==> config.mk <==
export PLATFORM = asap7
export DESIGN_NAME = alu_control_unit_flat
export DESIGN_NICKNAME = d
export VERILOG_FILES = /design/src/rtl/alu_control_unit_pkg.sv /design/src/rtl/alu_control_unit_if.sv /design/src/rtl/alu_control_unit_multu_sequencer.sv /design/src/rtl/alu_control_unit.sv /design/src/flat_wrapper.sv
export SDC_FILE = /design/constraint.sdc
export NUM_CORES = 1
export LEC_CHECK = 0
export ABC_AREA = 1
export BUFFER_PORTS_ARGS = -buffer_cell BUFx4_ASAP7_75t_R
export CAP_MARGIN = 20
export CORE_ASPECT_RATIO = 1.4
export CORE_UTILIZATION = 40
export CORNER = WC
export CTS_CLUSTER_DIAMETER = 20
export CTS_CLUSTER_SIZE = 25
export DETAILED_ROUTE_END_ITERATION = 16
export GPL_ROUTABILITY_DRIVEN = 0
export SETUP_SLACK_MARGIN = 10.0
export SYNTH_ARGS = -nofsm -noshare
export SYNTH_HDL_FRONTEND = slang
export SYNTH_SLANG_ARGS = --single-unit
==> constraint.sdc <==
# times in ps, capacitances in fF
create_clock -name Clk -period 810 [get_ports Clk]
set_input_delay 202.5 -clock Clk [delete_from_list [all_inputs] [get_ports Clk]]
set_output_delay 202.5 -clock Clk [all_outputs]
set_load 1 [all_outputs]
==> src/rtl/alu_control_unit_pkg.sv <==
`default_nettype none
// ============================================================================
//  Module   : alu_ctrl_pkg
//  Purpose  : Shared definitions for the EX-stage ALU control unit.
//             Holds the ALUOp, Funct, ALU operation and result-select codes,
//             the MULTU control-bit positions, the multiplier sequencer
//             state type and a helper that maps a state to its control word.
//  Ports    : none (package)
//  Revision : 1.0  initial release
// ============================================================================
package alu_ctrl_pkg;

  // ALUOp field driven by the main control unit
  localparam logic [1:0] ALUOP_MEM    = 2'b00;  // load/store address add
  localparam logic [1:0] ALUOP_BRANCH = 2'b01;  // branch compare subtract
  localparam logic [1:0] ALUOP_RTYPE  = 2'b10;  // decode on Funct
  localparam logic [1:0] ALUOP_RSVD   = 2'b11;  // reserved, treated as add

  // R-type function field codes
  localparam logic [5:0] FUNCT_ADD   = 6'b100000;
  localparam logic [5:0] FUNCT_SUB   = 6'b100010;
  localparam logic [5:0] FUNCT_AND   = 6'b100100;
  localparam logic [5:0] FUNCT_OR    = 6'b100101;
  localparam logic [5:0] FUNCT_SLT   = 6'b101010;
  localparam logic [5:0] FUNCT_SRL   = 6'b000010;
  localparam logic [5:0] FUNCT_MFHI  = 6'b010000;
  localparam logic [5:0] FUNCT_MFLO  = 6'b010010;
  localparam logic [5:0] FUNCT_MULTU = 6'b011001;

  // ALU operation codes
  typedef enum logic [2:0] {
    ALU_AND = 3'b000,
    ALU_OR  = 3'b001,
    ALU_ADD = 3'b010,
    ALU_SUB = 3'b110,
    ALU_SLT = 3'b111
  } alu_op_e;

  // Result multiplexer select
  typedef enum logic [1:0] {
    SEL_ALU   = 2'b00,
    SEL_SHIFT = 2'b01,
    SEL_HI    = 2'b10,
    SEL_LO    = 2'b11
  } sel_e;

  // Bit positions inside the 6-bit MULTU control word
  localparam int MOP_BUSY  = 5;
  localparam int MOP_INIT  = 4;
  localparam int MOP_ADDEN = 3;
  localparam int MOP_SHIFT = 2;
  localparam int MOP_WRHL  = 1;
  localparam int MOP_DONE  = 0;

  // Default number of shift-add iterations (operand width)
  localparam int MULT_STEPS_DEFAULT = 32;

  // Multiplier sequencer states
  typedef enum logic [1:0] {
    IDLE = 2'b00,
    INIT = 2'b01,
    RUN  = 2'b10,
    DONE = 2'b11
  } mseq_state_e;

  // Control word presented while the sequencer sits in a given state.
  function automatic logic [5:0] mop_encode(input mseq_state_e s);
    logic [5:0] w;
    w = '0;
    case (s)
      INIT: begin
        w[MOP_BUSY] = 1'b1;
        w[MOP_INIT] = 1'b1;
      end
      RUN: begin
        // AddEn is only an enable; the datapath gates it with the multiplier LSB
        w[MOP_BUSY]  = 1'b1;
        w[MOP_ADDEN] = 1'b1;
        w[MOP_SHIFT] = 1'b1;
      end
      DONE: begin
        w[MOP_BUSY] = 1'b1;
        w[MOP_WRHL] = 1'b1;
        w[MOP_DONE] = 1'b1;
      end
      default: w = '0;
    endcase
    return w;
  endfunction

endpackage
`default_nettype wire

==> src/rtl/alu_control_unit_if.sv <==
`default_nettype none
// ============================================================================
//  Module   : alu_control_unit_if
//  Purpose  : Bundle of the decode inputs and control outputs of the ALU
//             control unit.
//  Signals  : ALUOp          [1:0]  main-control operation class
//             Funct          [5:0]  R-type function field
//             Sel            [1:0]  result mux select
//             ALUOperation   [2:0]  ALU operation code
//             MULTUOperation [5:0]  multiplier control word
//  Modports : master - pipeline side (drives ALUOp/Funct)
//             slave  - control unit side (drives the control outputs)
//  Revision : 1.0  initial release
// ============================================================================
interface alu_control_unit_if;

  logic [1:0] ALUOp;
  logic [5:0] Funct;
  logic [1:0] Sel;
  logic [2:0] ALUOperation;
  logic [5:0] MULTUOperation;

  modport master (
    output ALUOp,
    output Funct,
    input  Sel,
    input  ALUOperation,
    input  MULTUOperation
  );

  modport slave (
    input  ALUOp,
    input  Funct,
    output Sel,
    output ALUOperation,
    output MULTUOperation
  );

endinterface
`default_nettype wire

==> src/rtl/alu_control_unit_multu_sequencer.sv <==
`default_nettype none
// ============================================================================
//  Module   : multu_sequencer
//  Purpose  : Clocked controller for the shift-add unsigned multiplier.
//             A rising edge on req while idle launches one INIT cycle,
//             MULT_STEPS RUN cycles and one DONE cycle, then returns idle.
//  Ports    : Clk             in   1  system clock
//             Rst             in   1  synchronous active-high reset
//             req             in   1  MULTU decoded in EX (level)
//             MULTUOperation  out  6  registered control word of current state
//  Revision : 1.0  initial release
// ============================================================================
module multu_sequencer
  import alu_ctrl_pkg::*;
#(
  parameter int MULT_STEPS = MULT_STEPS_DEFAULT
) (
  input  logic       Clk,
  input  logic       Rst,
  input  logic       req,
  output logic [5:0] MULTUOperation
);

  localparam int CNT_W = (MULT_STEPS > 1) ? $clog2(MULT_STEPS) : 1;
  localparam logic [CNT_W-1:0] CNT_LAST = CNT_W'(MULT_STEPS - 1);
  localparam logic [CNT_W-1:0] CNT_ONE  = CNT_W'(1);

  mseq_state_e      state;
  mseq_state_e      state_next;
  logic [CNT_W-1:0] cnt;
  logic [CNT_W-1:0] cnt_next;
  logic             req_q;
  logic             start;
  logic [5:0]       mop_q;

  // Edge detect: a request that is simply held high never retriggers.
  assign start = req & ~req_q;

  always_ff @(posedge Clk) begin
    if (Rst) begin
      state <= IDLE;
      cnt   <= '0;
      req_q <= 1'b0;
      mop_q <= '0;
    end else begin
      state <= state_next;
      cnt   <= cnt_next;
      req_q <= req;
      // Registered alongside the state so the output always matches it
      mop_q <= mop_encode(state_next);
    end
  end

  always_comb begin
    state_next = state;
    cnt_next   = cnt;
    case (state)
      IDLE: begin
        // Requests arriving in any other state are dropped, not queued
        if (start) begin
          state_next = INIT;
          cnt_next   = '0;
        end
      end
      INIT: begin
        state_next = RUN;
        cnt_next   = '0;
      end
      RUN: begin
        cnt_next = cnt + CNT_ONE;
        if (cnt == CNT_LAST) begin
          state_next = DONE;
        end
      end
      DONE: begin
        state_next = IDLE;
      end
      default: begin
        state_next = IDLE;
        cnt_next   = '0;
      end
    endcase
  end

  assign MULTUOperation = mop_q;

endmodule
`default_nettype wire

==> src/rtl/alu_control_unit.sv <==
`default_nettype none
// ============================================================================
//  Module   : alu_control_unit
//  Purpose  : EX-stage control decoder. Combinationally maps ALUOp/Funct to
//             the ALU operation and the result-source select, and drives the
//             MULTU sequencer that controls the shift-add multiplier.
//  Ports    : Clk   in      1  system clock
//             Rst   in      1  synchronous active-high reset
//             bus   slave      ALUOp/Funct in; Sel/ALUOperation/
//                              MULTUOperation out
//  Revision : 1.0  initial release
// ============================================================================
module alu_control_unit
  import alu_ctrl_pkg::*;
#(
  parameter int MULT_STEPS = MULT_STEPS_DEFAULT
) (
  input  logic               Clk,
  input  logic               Rst,
  alu_control_unit_if.slave  bus
);

  alu_op_e    alu_operation;
  sel_e       sel;
  logic       multu_req;
  logic [5:0] multu_operation;

  // Pure decode: independent of Rst, so it tracks the inputs even in reset.
  always_comb begin
    alu_operation = ALU_ADD;
    sel           = SEL_ALU;
    case (bus.ALUOp)
      ALUOP_BRANCH: alu_operation = ALU_SUB;
      ALUOP_RTYPE: begin
        case (bus.Funct)
          FUNCT_ADD:   alu_operation = ALU_ADD;
          FUNCT_SUB:   alu_operation = ALU_SUB;
          FUNCT_AND:   alu_operation = ALU_AND;
          FUNCT_OR:    alu_operation = ALU_OR;
          FUNCT_SLT:   alu_operation = ALU_SLT;
          FUNCT_SRL:   sel           = SEL_SHIFT;
          FUNCT_MFHI:  sel           = SEL_HI;
          FUNCT_MFLO:  sel           = SEL_LO;
          // MULTU leaves the ALU path idle; the result lands in HI/LO later
          FUNCT_MULTU: alu_operation = ALU_ADD;
          default:     alu_operation = ALU_ADD;
        endcase
      end
      // Load/store and the reserved code both fall back to an add
      ALUOP_MEM,
      ALUOP_RSVD:  alu_operation = ALU_ADD;
      default:     alu_operation = ALU_ADD;
    endcase
  end

  assign multu_req = (bus.ALUOp == ALUOP_RTYPE) && (bus.Funct == FUNCT_MULTU);

  multu_sequencer #(
    .MULT_STEPS (MULT_STEPS)
  ) u_multu_sequencer (
    .Clk            (Clk),
    .Rst            (Rst),
    .req            (multu_req),
    .MULTUOperation (multu_operation)
  );

  assign bus.ALUOperation   = alu_operation;
  assign bus.Sel            = sel;
  assign bus.MULTUOperation = multu_operation;

endmodule
`default_nettype wire

==> src/flat_wrapper.sv <==
// flat-port wrapper written by rule: the top's interface ports become plain ports
module alu_control_unit_flat import alu_ctrl_pkg::*;
#(
  parameter int MULT_STEPS = MULT_STEPS_DEFAULT
)
  (Clk, Rst, bus_ALUOp, bus_Funct, bus_Sel, bus_ALUOperation, bus_MULTUOperation);
  alu_control_unit_if bus_i ();
  input  logic Clk;
  input  logic Rst;
  input wire logic [$bits(bus_i.ALUOp)-1:0] bus_ALUOp;
  input wire logic [$bits(bus_i.Funct)-1:0] bus_Funct;
  output wire logic [$bits(bus_i.Sel)-1:0] bus_Sel;
  output wire logic [$bits(bus_i.ALUOperation)-1:0] bus_ALUOperation;
  output wire logic [$bits(bus_i.MULTUOperation)-1:0] bus_MULTUOperation;
  assign bus_i.ALUOp = bus_ALUOp;
  assign bus_i.Funct = bus_Funct;
  assign bus_Sel = bus_i.Sel;
  assign bus_ALUOperation = bus_i.ALUOperation;
  assign bus_MULTUOperation = bus_i.MULTUOperation;
  alu_control_unit #(.MULT_STEPS(MULT_STEPS)) u_core (.Clk(Clk), .Rst(Rst), .bus(bus_i));
endmodule
==> metrics.md, run 1 <==
| Metric | Value |
|---|---|
| Avg Cell Area, Syn | ~0.12 um2 |
| Crit path cell chain | BUFx4 -> INVx1 -> NOR2x1 -> AND3x1 -> AND2x2 -> AO21x1 -> BUFx4 |
| Initial core utilization | 42.6% |
| Final setup margin | 189 ps |
| Final-stage net count | 125 |
| Syn_nets | between 100 and 150 |
| IO Count | 21 |
| Synth cell types | 21 |
| Critical Path End Type | primary output |
| Final setup violation count | 0 |
| Crit path max-delay cell type | BUFx4 |
| Vias per std cell | 4.64 |
| Post-synthesis cell count | a little over 90 |
| Post-CTS Resized | 0 |
| Sw power | 6.71 uW |
| Layout Cell Area excl Fill | roughly 15 um2 |
| MaxCap Viol Count | 0 |
| Die width | 6.45 um |
| VDD IR-drop max | 767 uV |
| Worst r2r path cells | 7 |
| Critical Path Start | bus_Funct[5] |
| P_int | ~20 uW |
| CTS tree | done |
| Sw Share | 24.9% |
| WL/cell | 1.09 um |
| Reg2reg start | u_core.u_multu_sequencer.cnt[0] |
| CP Capture Point | bus_ALUOperation[2] |
| ANT nets after route | 0 |
| Achievable Freq | around 1.6 GHz |
| Post-Route WL | 173 um |
| CTS clk-pin slew, worst paths | around 38 ps |
| Tcrit/Tclk final | 76.7% |
| # diodes | 0 |
| Root buffer cell | BUFx2 |
| Crit path kind | primary input to primary output |
| Worst EP arrival | 419 ps |
| Minimum clock period | 621 ps |
| Hold_buf cts | 0 |
| Most frequent cells in the layout | BUFx4, INVx1, DFFHQNx1 |
| CTS sink cnt | 12 |
| Largest stage delay, worst path | 40 ps |
| Min-delay worst type | register to register |
| Syn. warnings | 1 |
| Vias in the first global route | around 790 |
| Static leakage | around 0.20 uW |
| Worst EP required | 608 ps |
| Flop pwr share | 51.3% |
| Tot GR Track Use | 4.55% |
| Logic pwr share | a little over an eighth |
| Placed cell area | 14.2 um2 |
| Startpoint Class | primary input |
| Final Hold Viols | 0 |
| P&R area growth vs syn | 31.1% |
| Final HPWL DP | 155 um |
| Post-CTS Setup Bufs | 0 |
| Via Count | 733 |
| Most common cell after layout, fill and taps aside | BUFx4 |
| Post-Place Cells | 154 |
| Unrepaired setup endpoints after global routing | false |
| Status | completed |
| Worst-path fanout max | 3 |
| First-pass GRT wire length | 314 um |
| CP most frequent cell | BUFx4 |
| Sequential fraction of the synthesis area | 31.6% |
| Count of pins over their slew limit | 0 |
| Later-pin clock latency in the skew report | 62 ps |
| Reg2reg end | u_core.u_multu_sequencer.state[0] |
| Post-synthesis cell area | 11.1 um2 |
| DRC | 0 |
| H-tree depth | 1 |
| Power Total | roughly 27 uW |
| Post-route insts no fill | 158 |
| Core area | 26.0 um2 |
| Port-buffer cells | 20 |
| FP Rows | 22 |
| CTS max path bufs | 2 |
| PwrDens | 1850 nW/um2 |
| Num CTS Buffers | 3 |
| R2R setup slack | 499 ps |
| Clock network power share | 35.7% |
| Share of cells above drive strength 1 | 47.4% |
| Grt ovf | 0 |
| Initial DRT Pass Iterations | 2 |
| Post-synthesis register bit count | 12 |
| Relative slew slack | 69.1% |
| Die ar. | 53.0 um2 |
| Setup TNS | 0 ps |
| Starting DRT DRC Count | 16 |
| DIE HEIGHT | between 8 and 9 um |
| Largest net degree at the start of global routing | 9 |
| Pre-CTS setup slack | 190 ps |
| Worst slew pin tran | between 90 and 100 ps |
| Setup Skew | roughly 4.6 ps |
worst max-delay path: cells and delay by family:
kind	cells	cell delay (ps)
AO/OA/AOI/OAI	1	31
AND/OR/NAND/NOR	3	89
buffers and inverters	3	95
cell families after synthesis:
kind of cell | count (synthesis) | share of synthesized area, %
buf+inv | 24 | 11.6
flops | 12 | 31.6
compound gates | 15 | 15.4
simple gates | 42 | 41.4
power by group through the flow:
stage / registers, uW / clock network (uW) / logic [uW]
2_1_floorplan: 14.4 / 0 / 1.97
3_3_place_gp: 14.4 / 0 / 3.50
3_5_place_dp: 14.4 / 0 / 3.53
4_1_cts: 13.8 / 9.54 / 3.53
5_1_grt: 13.8 / 9.90 / 3.67
6_report: 13.8 / 9.60 / 3.50
worst min path at each step:
stage                                    start                              end  slack (ps)  cells past startpoint
2_1_floorplan  u_core.u_multu_sequencer.cnt[2]  u_core.u_multu_sequencer.cnt[2]         107                      3
3_3_place_gp   u_core.u_multu_sequencer.cnt[2]  u_core.u_multu_sequencer.cnt[2]         110                      3
3_5_place_dp   u_core.u_multu_sequencer.cnt[2]  u_core.u_multu_sequencer.cnt[2]         111                      3
4_1_cts        u_core.u_multu_sequencer.cnt[2]  u_core.u_multu_sequencer.cnt[2]         111                      3
5_1_grt        u_core.u_multu_sequencer.cnt[2]  u_core.u_multu_sequencer.cnt[2]         116                      3
6_report       u_core.u_multu_sequencer.cnt[2]  u_core.u_multu_sequencer.cnt[2]         110                      3
flip-flops by register name, indices dropped and copies added, names as in the netlist:
signal and cells:
u_core.u_multu_sequencer.state 2, u_core.u_multu_sequencer.MULTUOperation 4, u_core.u_multu_sequencer.cnt 5, u_core.u_multu_sequencer.req_q 1
cell type report:
cell class,instances,area [um2]
clock buffers,4,0.335
flip-flops and latches,12,3.50
well taps,44,1.28
inverters,21,1.06
repair buffers,20,2.04
fillers,156,11.5
multi-input cells,57,6.30
per-stage QoR:
stage / util [%] / hold slack, ps
2_1_floorplan: - / 107
4_1_cts: 55.9 / 111
6_report: 55.9 / 110
5_1_grt: 55.9 / 116
3_5_place_dp: 54.6 / 111
3_3_place_gp: 54.6 / 110
cell usage after synthesis:
library cell / instances / area share (%)
INVx1: 14 / 5.5
DFFHQNx1: 12 / 32
NAND2x1: 8 / 6.3
AND2x2: 7 / 5.5
AOI21x1: 7 / 7.4
NAND2x2: 7 / 9.2
NOR2x1: 6 / 4.7
NOR2x2: 6 / 7.9
INVx2: 4 / 2.1
OAI21x1: 4 / 4.2
AND3x1: 3 / 2.4
BUFx2: 3 / 2.0
INVx3: 3 / 2.0
AO21x1: 2 / 1.6
AND4x2: 1 / 1.1
AOI22x1: 1 / 1.3
NAND3x1: 1 / 1.4
OA21x2: 1 / 0.92
OR2x4: 1 / 1.1
OR3x1: 1 / 0.79
OR5x1: 1 / 1.1
layer usage:
metal | vias up | GRT usage [%] | wire length (um)
M6 | 0 | 0 | 0
M3 | 24 | 9.91 | 92
M1 | 322 | - | -
M7 | - | 0 | 0
M5 | 0 | 2.55 | 7
M2 | 379 | 7.54 | 61
M4 | 8 | 2.13 | 12
No activity file was read; power rests on OpenSTA's default activity.
==> run 2, diff against run 1 <==
--- a/config.mk
+++ b/config.mk
@@ -5,7 +5,7 @@
 export SDC_FILE = /design/constraint.sdc
 export NUM_CORES = 1
 export LEC_CHECK = 0
-export ABC_AREA = 1
+export ABC_AREA = 0
 export BUFFER_PORTS_ARGS = -buffer_cell BUFx4_ASAP7_75t_R
 export CAP_MARGIN = 20
 export CORE_ASPECT_RATIO = 1.4
==> constraint.sdc (replaced) <==
# times in ps, capacitances in fF
create_clock -name Clk -period 611 [get_ports Clk]
set_input_delay 152.75 -clock Clk [delete_from_list [all_inputs] [get_ports Clk]]
set_output_delay 152.75 -clock Clk [all_outputs]
set_load 1 [all_outputs]
==> metrics.md, run 2 <==
| Metric | Value |
|---|---|
| Status | completed |
| Commonest cells in the netlist | INVx1, DFFHQNx1, BUFx2 |
| Reg2reg end | u_core.u_multu_sequencer.MULTUOperation[1] |
| R2R setup slack | 259 ps |
| FP Rows | 22 |
| Unrepaired setup endpoints after global routing | false |
| Final setup margin | 78.4 ps |
| Hold_buf cts | 0 |
| Post-CTS Setup Bufs | 0 |
| VDD IR-drop max | ~1300 uV |
| First-pass GRT wire length | 337 um |
| Initial DRT Pass Iterations | 3 |
| Most frequent cells in the layout | BUFx4, INVx1, DFFHQNx1 |
| DRC | 0 |
| IO Count | 21 |
| Avg Cell Area, Syn | ~0.11 um2 |
| Starting DRT DRC Count | 17 |
| Setup Skew | 6.03 ps |
| Static leakage | approximately 0.18 uW |
| Post-Route WL | 195 um |
| H-tree depth | 1 |
| DIE HEIGHT | 8.07 um |
| Port-buffer cells | 20 |
| Achievable Freq | 1.88 GHz |
| Grt ovf | 0 |
| Largest area contributor in the netlist | DFFHQNx1 |
| Routed length on M3 | 106 um |
| Tcrit/Tclk final | between 80 and 90% |
| Max reg flops | 5 |
| CP Capture Point | bus_ALUOperation[1] |
| Worst r2r path cells | 4 |
| ANT nets after route | 0 |
| MaxCap Viol Count | 0 |
| Tot GR Track Use | 5.15% |
| Final setup violation count | 0 |
| Critical Path Start | bus_ALUOp[0] |
| Pre-CTS setup slack | 78.1 ps |
| Relative slew slack | 54.9% |
| Final-stage net count | 120 |
| Crit path kind | primary input to primary output |
| Final core occ | 53.0% |
| Final Hold Viols | 0 |
| Initial core utilization | 41.5% |
| WL/cell | about 1.3 um |
| Worst-path fanout max | 4 |
| Num CTS Buffers | 3 |
| Share of cells above drive strength 1 | 35.8% |
| Yosys top cell area share | 33.2% |
| Crit path cell chain | BUFx4 -> INVx1 -> AND4x1 -> INVx1 -> OR4x1 -> BUFx4 |
| Via Count | slightly below 800 |
| Die width | 6.34 um |
| Die ar. | 51.1 um2 |
| Reg with most FFs | u_core.u_multu_sequencer.cnt |
| Most common cell after layout, fill and taps aside | BUFx4 |
| Syn_nets | 104 |
| Largest stage delay, worst path | roughly 58 ps |
| PwrDens | 2560 nW/um2 |
| Synth cell types | 22 |
| Sequential fraction of the synthesis area | between 30% and 40% |
| Crit path max-delay cell type | OR4x1 |
| Main synth FF type | DFFHQNx1 |
| Post-CTS Resized | 0 |
| Root buffer cell | BUFx2 |
| Top-count cell post-synth | INVx1 |
| FFs w/ async S/R, synth | 0% |
| Count of pins over their slew limit | 0 |
| Core area | 25.3 um2 |
| Worst EP arrival | 380 ps |
| CTS tree | done |
| Setup TNS | 0 ps |
| M4 wire length | 16 um |
| Worst slew pin tran | 144 ps |
| M2 wire length | 65 um |
| # diodes | 0 |
| CTS max path bufs | 2 |
| Largest net degree at the start of global routing | 13 |
| Critical Path End Type | primary output |
| CTS sink cnt | 12 |
| Synth top area cells | DFFHQNx1, INVx1, AND4x1 |
| Post-synthesis register bit count | 12 |
| Worst EP required | 458 ps |
| Min Hold Slack | 100 ps |
| Post-synthesis cell area | approximately 11 um2 |
| Post-synthesis cell count | 94 |
| Vias in the first global route | between 800 and 900 |
| Minimum clock period | 533 ps |
| Final HPWL DP | 165 um |
| Min-delay worst type | register to register |
| CTS clk-pin slew, worst paths | 34 ps |
| Startpoint Class | primary input |
| Placed cell area | 13.1 um2 |
| P&R area growth vs syn | 27.7% |
| Vias per std cell | 5.18 |
| Layout Cell Area excl Fill | 13.4 um2 |
| Reg2reg start | u_core.u_multu_sequencer.cnt[0] |
| Later-pin clock latency in the skew report | 62 ps |
| Syn. warnings | 1 |
## run 2: changes by cell type in the layout (fill, tap and decap cells not counted), sizes merged, moves of 4 or more
cell,delta
AND4,+5
AND2,-4
NOR2,-6
AOI21,-6
OA211,+4
OR3,+4
NAND2,-11
OR4,+9
## run 2: layout make-up
type / instances / area (um2)
well taps: 44 / 1.28
clock buffers: 4 / 0.335
repair buffers: 20 / 2.04
multi-input cells: 54 / 5.45
fillers: 144 / 11.9
flip-flops and latches: 12 / 3.50
inverters: 19 / 0.831
## run 2: worst min path at each step
| stage | from | to | slack (ps) | cells past startpoint |
|---|---|---|---|---|
| after floorplan | u_core.u_multu_sequencer.req_q | u_core.u_multu_sequencer.MULTUOperation[4] | 94 | 1 |
| after global placement | u_core.u_multu_sequencer.req_q | u_core.u_multu_sequencer.MULTUOperation[4] | 103 | 1 |
| after detailed placement | u_core.u_multu_sequencer.req_q | u_core.u_multu_sequencer.MULTUOperation[4] | 102 | 1 |
| after CTS | u_core.u_multu_sequencer.req_q | u_core.u_multu_sequencer.MULTUOperation[4] | 102 | 1 |
| after global routing | u_core.u_multu_sequencer.req_q | u_core.u_multu_sequencer.MULTUOperation[4] | 106 | 1 |
| final | u_core.u_multu_sequencer.req_q | u_core.u_multu_sequencer.MULTUOperation[4] | 100 | 1 |
## run 2: worst max-delay path, delay by kind of cell
family        cells  cell delay (ps)
buf+inv           4              114
simple gates      2              113
## run 2: stage by stage
| stage | cells | power [uW] |
|---|---|---|
| finish | 153 | 34.5 |
| global route | 153 | 35.3 |
| CTS | 153 | 34.7 |
| detailed placement | 149 | 22.7 |
| global placement | 149 | 22.7 |
| floorplan | 94 | 20.7 |
## run 2: power breakdown
part / switching (uW) / leakage (uW) / internal (uW)
registers: 0.0319 / 0.0300 / 18.3
logic: 1.76 / 0.149 / 1.76
clock network: 6.24 / 0.00471 / 6.23
## run 2: kinds of logic after synthesis
logic type | count (synthesis) | share of synthesized area, %
AO/OA/AOI/OAI | 14 | 15.1
XOR/XNOR | 1 | 1.52
buffers and inverters | 28 | 15.0
flip-flops | 12 | 33.2
AND/OR/NAND/NOR | 39 | 35.2
## run 2: routing by layer
| metal | part of all wire [%] | global-route usage (%) | vias up |
|---|---|---|---|
| M7 | 0 | 0 | - |
| M6 | 0 | 0 | 0 |
| M5 | 3.1 | 2.61 | 0 |
| M4 | 8.2 | 2.43 | 7 |
| M3 | 54 | 11.4 | 35 |
| M2 | 33 | 8.53 | 406 |
| M1 | - | - | 344 |
